$ cat src/rtl/cpu_regfile.sv
// Parametrised register file: one write port, two combinational read ports with
// write-through bypass, optional hardwired-zero entry 0, and a sequenced bulk clear.
module cpu_regfile #(
  parameter int                WIDTH     = 8,
  parameter int                DEPTH     = 8,
  parameter int                AW        = $clog2(DEPTH),
  parameter logic [WIDTH-1:0]  RESET_VAL = '0,
  parameter bit                ZERO_REG  = 1'b0
) (
  input  logic             clk,
  input  logic             rst,
  input  logic             we,
  input  logic [AW-1:0]    waddr,
  input  logic [WIDTH-1:0] wdata,
  input  logic [AW-1:0]    raddr_a,
  output logic [WIDTH-1:0] rdata_a,
  input  logic [AW-1:0]    raddr_b,
  output logic [WIDTH-1:0] rdata_b,
  input  logic             clr_req,
  output logic             busy,
  output logic             clr_done
);

  // One extra bit so DEPTH itself is representable when DEPTH is a power of 2.
  localparam logic [AW:0]   DEPTH_W  = (AW+1)'(DEPTH);
  localparam logic [AW-1:0] LAST_IDX = AW'(DEPTH - 1);

  typedef enum logic [1:0] {S_IDLE, S_SWEEP, S_DONE} state_t;

  state_t           state_q, state_d;
  logic [AW-1:0]    idx_q, idx_d;
  logic             busy_q, busy_d;
  logic             clr_done_q, clr_done_d;
  logic [WIDTH-1:0] mem_q [DEPTH];
  logic [WIDTH-1:0] mem_d [DEPTH];
  logic             wr_accept;
  logic             sweep_en;

  assign wr_accept = we && !busy_q && ({1'b0, waddr} < DEPTH_W)
                     && !(ZERO_REG && (waddr == '0));
  assign sweep_en  = (state_q == S_SWEEP);

  always_comb begin
    state_d = state_q;
    idx_d   = idx_q;
    case (state_q)
      S_IDLE: begin
        if (clr_req) begin
          state_d = S_SWEEP;
          idx_d   = '0;
        end
      end
      S_SWEEP: begin
        if (idx_q == LAST_IDX) state_d = S_DONE;
        else                   idx_d   = idx_q + 1'b1;
      end
      S_DONE:  state_d = S_IDLE;
      default: state_d = S_IDLE;
    endcase
    busy_d     = (state_d == S_SWEEP);
    clr_done_d = (state_d == S_DONE);
  end

  always_ff @(posedge clk) begin
    if (rst) begin
      state_q    <= S_IDLE;
      idx_q      <= '0;
      busy_q     <= 1'b0;
      clr_done_q <= 1'b0;
    end else begin
      state_q    <= state_d;
      idx_q      <= idx_d;
      busy_q     <= busy_d;
      clr_done_q <= clr_done_d;
    end
  end

  // Sweep and host write never collide: writes are blocked while busy.
  always_comb begin
    for (int i = 0; i < DEPTH; i++) begin
      mem_d[i] = mem_q[i];
      if (sweep_en && (idx_q == AW'(i)))
        mem_d[i] = RESET_VAL;
      else if (wr_accept && (waddr == AW'(i)))
        mem_d[i] = wdata;
    end
    if (ZERO_REG) mem_d[0] = '0;
  end

  always_ff @(posedge clk) begin
    if (rst) begin
      for (int i = 0; i < DEPTH; i++)
        mem_q[i] <= (ZERO_REG && (i == 0)) ? '0 : RESET_VAL;
    end else begin
      mem_q <= mem_d;
    end
  end

  logic [AW-1:0]    raddr_p [2];
  logic [WIDTH-1:0] rdata_p [2];

  assign raddr_p[0] = raddr_a;
  assign raddr_p[1] = raddr_b;

  genvar gi;
  generate
    for (gi = 0; gi < 2; gi++) begin : g_rd
      logic in_range;
      logic is_zero;
      logic bypass;
      assign in_range    = ({1'b0, raddr_p[gi]} < DEPTH_W);
      assign is_zero     = ZERO_REG && (raddr_p[gi] == '0);
      assign bypass      = wr_accept && (raddr_p[gi] == waddr);
      assign rdata_p[gi] = (!in_range || is_zero) ? '0
                         : bypass                 ? wdata
                         :                          mem_q[raddr_p[gi]];
    end
  endgenerate

  assign rdata_a  = rdata_p[0];
  assign rdata_b  = rdata_p[1];
  assign busy     = busy_q;
  assign clr_done = clr_done_q;

endmodule

$ cat config.mk
export PLATFORM = ihp-sg13g2
export DESIGN_NAME = cpu_regfile
export DESIGN_NICKNAME = d
export VERILOG_FILES = /design/src/rtl/cpu_regfile.sv
export SDC_FILE = /design/constraint.sdc
export NUM_CORES = 1
export LEC_CHECK = 0
export BUFFER_PORTS_ARGS = -buffer_cell sg13g2_buf_2
export CAP_MARGIN = 10
export CORE_ASPECT_RATIO = 1.5
export CORE_MARGIN = 24
export CORE_UTILIZATION = 50
export CTS_CLUSTER_DIAMETER = 80
export DETAILED_ROUTE_END_ITERATION = 10
export PLACE_DENSITY = 0.72
export SLEW_MARGIN = 20
export SYNTH_ARGS = -nofsm -noshare
export SYNTH_HDL_FRONTEND = slang
export SYNTH_SLANG_ARGS = --single-unit
$ cat constraint.sdc
create_clock -name clk -period 2.37 [get_ports clk]
set_clock_uncertainty 0.05 [all_clocks]
set_input_delay 0.711 -clock clk [delete_from_list [all_inputs] [get_ports clk]]
set_output_delay 0.711 -clock clk [all_outputs]
set_load 0.02 [all_outputs]
Word-level counts from Yosys, hierarchy flattened:

Cells that the tools add are included.
Widths: inputs -> output; s select.

* bits of input ports: 21
* flip-flop bits (word level): 71
* output and inout port bits: 18
* bits in latches: 0
* memories: 0
* memory bits (read-only): 0
* RAM bits: 0
* logic and storage cells: 85

* shift operators: 0
* div/mod/pow operators: 0
* $lt $le $gt $ge: 2
* $add $sub $neg: 1
* multiplexer cells: 14
* bitwise logic cells: 2
* reduce and logical (&&, ||, !) cells: 33
* multiply operators: 0
* eq/ne operators: 21

Operator list (number)
* $bmux 8 s3: 2
* $mux 8: 6
* $eq 3x3->1 const B: 8
* $logic_and 1x1->1: 19
* $reduce_or 2->1: 8
* $eq 3x2->1 const B: 4
* $ge 4x4->1 const B: 2
* $not 3->4: 2
* $eq 3x1->1 const B: 2
* $eq 3x3->1: 2
* $logic_not 3->1: 2
* $mux 3: 2
* $pmux 3 s2: 1
* $eq 2x1->1 const B: 2
* $mux 2: 2
* $ne 2x2->1 const B: 2
* $pmux 2 s2: 1
* $add 3x1->3 const B: 1
* $reduce_and 3->1: 1
* $eq 2x2->1 const B: 1
* $logic_not 2->1: 1
* $reduce_bool 2->1: 1
* $logic_not 1->1: 1

Logic depth before layout (Yosys ltp):

Gate-level depths: netlist of run 1.

* depth after elaboration: 5
* depth in mapped cells: 7
* depth with buffers taken out: 4

Worst setup path after synthesis of run 1:

No wires, ideal clock.

* path kind: input to output
* from: input port raddr_a[2]
* to: output port rdata_a[6]
* stages on the path: 6
* arrival time: 1.446 ns
* path buffers: 2
* slack: 0.163 ns
* required time: 1.609 ns
* path through: buf_4 -> buf_8 -> mux4_1 -> nor2b_1 -> a21oi_1 -> a21oi_1

* longest elaborated chain between the ends: 5
* elaborated cells between the ends (all ways): 7
* classes of those cells: eq/ne (1); mux (4); bitwise (1); reduce/logical (1)

Ends and longest elaborated chain
* from (decl): line 15 `input logic [AW-1:0] raddr_a,`
* $not 3->4 (implied by the code): line 116 `: mem_q[raddr_p[gi]];`
* $bmux 8 s3: line 116
* $mux 8 (implied by the code) (2 in a row): line 116
* $mux 8 *: line 115 `: bypass ? wdata`
* to (decl): line 16 `output logic [WIDTH-1:0] rdata_a,`

Every way passes the cells marked *; elsewhere a longest branch is shown, timed or not. The select of a mux whose other input is x is not followed.

Final worst setup path of run 1:

* from: input port we
* to: output port rdata_a[4]

* longest elaborated chain between the ends: 3

Ends and longest elaborated chain
* from (decl): line 12 `input logic we,`
* $logic_and 1x1->1: line 39 `assign wr_accept = we && !busy_q && ({1'b0, waddr} < DEPTH_W)`
* $logic_and 1x1->1: line 113 `assign bypass = wr_accept && (raddr_p[gi] == waddr);`
* $mux 8: line 115

No other way between the ends.

==> flow_summary.ini, run 1 <==
[timing]
max_freq_mhz = 426
slew_violations = 0
worst_slew_margin_rel_pct = 79.8
final-hold-violation-count = 0
fin_crit_sh_pct = 99.0
min_period_ns = 2.35
grt_setup_unrepaired = true
postLayoutSetupSlackWorst_ns = 0.0226
setup_violating_endpoint_count_in_the_final_report = 0
hold_ws_ns = 0.281
worst_pin_slew_ns = 0.507
number_of_max_fanout_violations_in_the_final_report = 1
fin_setup_tns_ns = 0

[power_and_ir_drop]
ir_drop_v = 0.00496
power_after_layout_mw = 3.32
power.share.switching_pct = 17.1
power.combinational.fraction_pct = 7.8
p_seq_share_pct = 48.6
power_per_cell_area_mw_per_mm2 = 348
p_sw_uw = 566
p_leak_nw = 442
internal_power_mw = 2.75
pwr-share-clk_pct = 43.5

[logic_synthesis]
synth.ff_latch_count = 69
post_synth_and_or_nand_nor_area_fraction_pct = 14.3
post_synth_inst_count = 411
syn-mean-instance-area_um2 = 19.6
compound_gate_fraction_of_synth_area_pct = 9.47
synth_comb_area_leader = multiplexers
yosysSeqAreaShare_pct = 41.9
netlist_top_cells_count = dfrbpq_1, a21oi_1, mux2_1
synth.top_cells.by_area = dfrbpq_1, mux4_1, mux2_1
synth.cell_area_mm2 = 0.00806
synth_xor_xnor_area_share_pct = 1.08
synth_most_common_cell = dfrbpq_1
ys_warn_count = 1
yosys_most_used_dff = dfrbpq_1
synthDistinctLibCells = 28
synth.top_cell.area_share_pct = 41.9
muxShareOfSynthArea_pct = 25.9
synth.largest_area_cell = dfrbpq_1

[clocking]
numClockSinks = 69
tritoncts_clock_tree = done
htreeDepth = 4
cts_buffer_depth = 2
cts_buffers = 17
clockRootBuffer = buf_8
cts-hold-fix-buffers = 0
clk_transition_reported_paths_ns = 0.03
worst_skew_pair.late_latency_ns = 0.29

[hold_path]
holdCritPathClass = flip-flop to flip-flop
launch_point_of_the_worst_hold_path = mem_q[8]$_SDFFE_PP0P_
hold_path_end = mem_q[8]$_SDFFE_PP0P_
holdPathStages = 2

[route]
post-route-drc-count = 0
drt_iter0_drc = 261
drt_pass1_iterations = 4
route.vias.total = 3460
viasPerCell = 6.40
detail_route.wl_per_cell_um = 30.0
detail_route_antenna_nets = 0
wirelength_routed_um = 16300

[global_routing]
antenna_found_initial = 0
via_count_of_the_first_global_routing_pass = 3447
first_pass_grt_wire_length_um = 24900
groute.usage.overall_pct = 7.34
gr-total-overflow = 0
pin_count_of_the_biggest_net_entering_global_routing = 17

[place]
gp_congestion = 0.502
dpl_cell_area_mm2 = 0.00870
place_ws_ns = 0.0397
port-buffer-count = 38
hpwlAfterDp_um = 12900
place.detailed.instances = 512

[die]
core_area_mm2 = 0.0157
floorplan.initialDensity_pct = 51.4
pin_count = 39
design.die.area_mm2 = 0.0309
taps = 0
chipHeight_um = 204
die_width_um = 152
row_count = 40

[worst_setup_path]
r2r.worst_path.cells = 4
worst-endpoint-required_ns = 1.61
worstPathArrival_ns = 1.59
rrSetupSlack_ns = 1.07
setup.worst_path.start_class = input port
timing.critical_path.to_type = output port
timing.critical_path.fanout_max = 8
worst_setup_path_class = input port to output port
rr_startpoint = busy$_SDFF_PP0_
worst_r2r_endpoint = mem_q[35]$_SDFFE_PP0P_

[status]
failing_checks = fanout limit
outcome = complete, but fails checks

[final_layout]
flow.area_growth_from_synthesis_pct = 18.3
stdcell_count = 541
fraction_of_layout_cells_with_a_size_suffix_above_1_pct = 15.2
post-route-util_pct = 60.9
final_net_count = 553
n_antenna_cell = 0
fillCellCount = 807
finish.instance_area_mm2 = 0.00954

[flow_run]
cap_viol_max_count = 0
-- registers in the layout (all words and copies together) (netlist names) --
| name | cells |
|---|---|
| idx_q | 3 |
| state_q | 1 |
| busy | 1 |
| mem_q | 64 |
-- metal layers --
layer / share of wire, % / track usage, % / vias to the layer above / routed length (um)
Metal5: 0 / 0 / - / 0
Metal4: 5.8 / 0.0293 / 0 / 936
Metal3: 41 / 10.4 / 127 / 6630
Metal2: 53 / 20.1 / 1611 / 8690
Metal1: - / - / 1722 / -
-- power groups by stage --
stage | sequential [mW] | combinational [mW] | clock, mW
2_1_floorplan | 1.62 | 0.206 | 0
3_3_place_gp | 1.63 | 0.252 | 0
3_5_place_dp | 1.63 | 0.255 | 0
4_1_cts | 1.61 | 0.257 | 1.46
5_1_grt | 1.62 | 0.280 | 1.52
6_report | 1.61 | 0.260 | 1.45
-- final cells by class --
type                            count  area, um2  share of cell area [%]
Clock inverter                     11       59.9                   0.627
Sequential cell                    69       3380                    35.4
Clock buffer                       17        749                    7.85
Inverter                            2       10.9                   0.114
Timing Repair Buffer               80        744                    7.80
Multi-Input combinational cell    293       4100                    42.9
Tie cell                           69        501                    5.25
-- cell families (layout without fill, tap and decap cells) --
group / Yosys count / in the layout
compound gates: 80 / 80
xor+xnor: 6 / 6
buf+inv: 48 / 110
flops: 69 / 69
mux: 80 / 80
other cells: 1 / 69
simple gates: 127 / 127
-- critical path, stage by stage --
cell and delay, ns:
buf_2 0.08, nor2b_1 0.14, nand4_1 0.21, buf_1 0.19, nor2_1 0.09, a21oi_1 0.05, buf_2 0.12
-- worst max-delay path by stage --
stage,from,end,slack [ns],cells past startpoint
floorplan,raddr_a[2],rdata_a[6],0.16,6
global placement,raddr_b[2],rdata_b[4],0.05,7
detailed placement,raddr_b[2],rdata_b[3],0.04,7
CTS,raddr_b[2],rdata_b[3],0.04,7
global route,we,rdata_a[3],-0.03,7
finish,we,rdata_a[4],0.02,7
-- layout by cell type (no fill, tap or decap) --
| master | count |
|---|---|
| and3_1 | 1 |
| nor2_1 | 17 |
| tiehi | 69 |
| nor2_2 | 3 |
| a21o_1 | 3 |
| nand2b_2 | 1 |
| nand2_1 | 17 |
| mux2_1 | 48 |
| buf_2 | 43 |
| a21oi_1 | 52 |
| nand4_1 | 3 |
| nor2b_1 | 29 |
| inv_1 | 13 |
| nand2b_1 | 4 |
| dfrbpq_1 | 69 |
| and2_1 | 42 |
| buf_16 | 16 |
| a21oi_2 | 5 |
| buf_1 | 29 |
| o21ai_1 | 20 |
| buf_4 | 5 |
| nor4_2 | 1 |
| nor3_2 | 3 |
| nor2b_2 | 1 |
| nand3b_1 | 2 |
| nor3_1 | 3 |
| xnor2_1 | 6 |
| buf_8 | 4 |
| mux4_1 | 32 |
-- what timing repair did --
action                                  4_1_cts  5_1_grt
endpoints found under the setup margin        0       16
setup buffers                                 0        1
resized for setup                             0        2
Power figures use the tool's default switching activity.
==> run 2, diff against run 1 <==
--- a/config.mk
+++ b/config.mk
@@ -5,6 +5,7 @@
 export SDC_FILE = /design/constraint.sdc
 export NUM_CORES = 1
 export LEC_CHECK = 0
+export ABC_AREA = 1
 export BUFFER_PORTS_ARGS = -buffer_cell sg13g2_buf_2
 export CAP_MARGIN = 10
 export CORE_ASPECT_RATIO = 1.5
@@ -12,7 +13,7 @@
 export CORE_UTILIZATION = 50
 export CTS_CLUSTER_DIAMETER = 80
 export DETAILED_ROUTE_END_ITERATION = 10
-export PLACE_DENSITY = 0.72
+export PLACE_DENSITY = 0.74
 export SLEW_MARGIN = 20
 export SYNTH_ARGS = -nofsm -noshare
 export SYNTH_HDL_FRONTEND = slang
==> constraint.sdc (replaced) <==
create_clock -name clk -period 1.9 [get_ports clk]
set_clock_uncertainty 0.05 [all_clocks]
set_input_delay 0.57 -clock clk [delete_from_list [all_inputs] [get_ports clk]]
set_output_delay 0.57 -clock clk [all_outputs]
set_load 0.02 [all_outputs]
==> flow_summary.ini, run 2 <==
[global_routing]
gr-total-overflow = 0
pin_count_of_the_biggest_net_entering_global_routing = 17
groute.usage.overall_pct = 9.69
via_count_of_the_first_global_routing_pass = 4972
first_pass_grt_wire_length_um = 33900
antenna_found_initial = 0

[logic_synthesis]
ys_warn_count = 1
netlist_top_cells_count = nand2_1, nand3_1, nor2_1
synthDistinctLibCells = 23
synth.largest_area_cell = dfrbpq_1
synth.top_cell.area_share_pct = 39.3
post_synth_inst_count = 714
syn-mean-instance-area_um2 = 12.1
synth.ff_latch_count = 69
synth.top_cells.by_area = dfrbpq_1, nand2_1, nand3_1
synth.cell_area_mm2 = 0.00861
synth_most_common_cell = nand2_1
yosys_most_used_dff = dfrbpq_1
yosysSeqAreaShare_pct = 39.3

[place]
gp_congestion = 0.633
dpl_cell_area_mm2 = 0.00961
place_ws_ns = -0.0928
hpwlAfterDp_um = 17900
port-buffer-count = 38

[final_layout]
layout.cells.most_common_list = nand2_1, nand3_1, inv_1
fraction_of_layout_cells_with_a_size_suffix_above_1_pct = 14.3
most_common_cell_after_layout_fill_and_taps_aside = nand2_1
finish.instance_area_mm2 = 0.0109
largest_register_ff_count = 64
final_net_count = 885
multiInputGateArea_mm2 = 0.00424
n_antenna_cell = 0
biggest_regs = mem_q x64, idx_q x3
flow.area_growth_from_synthesis_pct = 26.5
register_with_the_most_flip_flops = mem_q
fillCellCount = 897
regArea_mm2 = 0.00338

[die]
design.die.area_mm2 = 0.0324
chipHeight_um = 209
core_area_mm2 = 0.0166
die_width_um = 155
floorplan.initialDensity_pct = 51.9
pin_count = 39
row_count = 41
taps = 0

[timing]
min_period_ns = 1.92
postLayoutSetupSlackWorst_ns = -0.0247
fin_crit_sh_pct = 101
grt_setup_unrepaired = true
fin_setup_tns_ns = -0.0427
slew_violations = 0
worst_pin_slew_ns = 0.513
final-hold-violation-count = 0
worst_slew_margin_rel_pct = 79.5
number_of_max_fanout_violations_in_the_final_report = 1
max_freq_mhz = 520
setup_violating_endpoint_count_in_the_final_report = 5
hold_ws_ns = 0.256

[status]
outcome = complete, but fails checks
failing_checks = fanout limit, setup timing

[worst_setup_path]
critPathSlowestCell = buf_2
setup.worst_path.start_class = input port
worst_r2r_endpoint = mem_q[63]$_SDFFE_PP0P_
timing.critical_path.fanout_max = 7
timing.critical_path.to_type = output port
rrSetupSlack_ns = 0.54
cp_cell_sequence = buf_16, inv_8, nor2_2, o21ai_1, nor2_2, nand2_2, buf_8, nand3_1, nand2_1, buf_2
r2r.worst_path.cells = 5
critical_path_most_common_cell = nor2_2
cp_slowest_stage_delay_ns = 0.11
worstPathArrival_ns = 1.30
rr_startpoint = busy$_SDFF_PP0_
worst-endpoint-required_ns = 1.28
worst_setup_path_class = input port to output port

[clocking]
cts-hold-fix-buffers = 0
clockRootBuffer = buf_8
numClockSinks = 69
cts_buffers = 17
tritoncts_clock_tree = done
cts_buffer_depth = 2
worst_skew_pair.late_latency_ns = 0.30
htreeDepth = 4
clk_transition_reported_paths_ns = 0.03

[hold_path]
holdPathStages = 2
holdCritPathClass = flip-flop to flip-flop
launch_point_of_the_worst_hold_path = mem_q[62]$_SDFFE_PP0P_
hold_path_end = mem_q[62]$_SDFFE_PP0P_

[flow_run]
cap_viol_max_count = 0

[route]
wirelength_routed_um = 22200
viasPerCell = 5.93
detail_route.wl_per_cell_um = 25.4
detail_route_antenna_nets = 0
drt_iter0_drc = 511
post-route-drc-count = 0
route.vias.total = 5174
drt_pass1_iterations = 4

[power_and_ir_drop]
ir_drop_v = 0.0256
power_per_cell_area_mw_per_mm2 = 404
p_leak_nw = 422
==> run 2: changes by cell type after synthesis, sizes merged, moves of 42 or more <==
cell | previous run | this run
and2 | 42 | 0
inv | 2 | 93
mux2 | 48 | 0
nand2 | 17 | 172
nand3 | 0 | 105
nor2 | 20 | 96
==> run 2: final cells by class <==
type | count | area share (%)
clock buffers | 17 | 6.88
clock inverters | 11 | 0.550
inverters | 93 | 5.30
multi-input cells | 507 | 38.9
flip-flops and latches | 69 | 31.0
tie cells | 69 | 4.60
repair buffers | 107 | 12.7
==> run 2: critical path, delay by kind of cell <==
kind | cells | cell delay [ns]
compound gates | 1 | 0.08
buf+inv | 4 | 0.28
simple gates | 5 | 0.38
==> run 2: metal layers <==
metal | up-vias | track usage, % | routed length [um]
Metal5 | - | 0 | 15
Metal4 | 6 | 1.89 | 2610
Metal3 | 302 | 12.9 | 8490
Metal2 | 2310 | 25.8 | 11100
Metal1 | 2556 | - | -
==> run 2: worst max-delay path by stage <==
stage	endpoint	slack [ns]	from	depth (start not counted)
final	rdata_b[7]	-0.02	we	10
after global routing	rdata_b[7]	-0.09	we	10
after global placement	rdata_b[7]	-0.09	raddr_b[2]	8
after CTS	rdata_b[1]	-0.007	we	9
after detailed placement	rdata_b[5]	-0.09	raddr_b[0]	8
after floorplan	rdata_b[0]	0.05	raddr_b[0]	7
==> run 2: metrics by stage <==
step                utilization (%)  power (mW)  cells
floorplan                         -        2.36    782
global placement               57.9        2.52    843
detailed placement             57.9        2.53    843
CTS                            64.8        4.38    873
global route                   65.6        4.54    873
finish                         65.6        4.40    873
==> run 2: logic make-up after synthesis <==
kind of cell / share of synthesized area, %
other cells: 0.0843
buf+inv: 11.8
xor+xnor: 0.675
compound gates: 7.91
simple gates: 40.2
flops: 39.3
==> run 2: what timing repair did <==
action,CTS,global route
setup buffers,2,0
pin swaps,14,10
resized for setup,42,18
endpoints found under the setup margin,16,16
==> run 2: power breakdown <==
group          switching [mW]  internal [mW]  total, mW
combinational           0.325          0.217      0.543
clock                   0.534           1.28       1.81
sequential             0.0166           2.03       2.04
total                   0.876           3.52       4.40
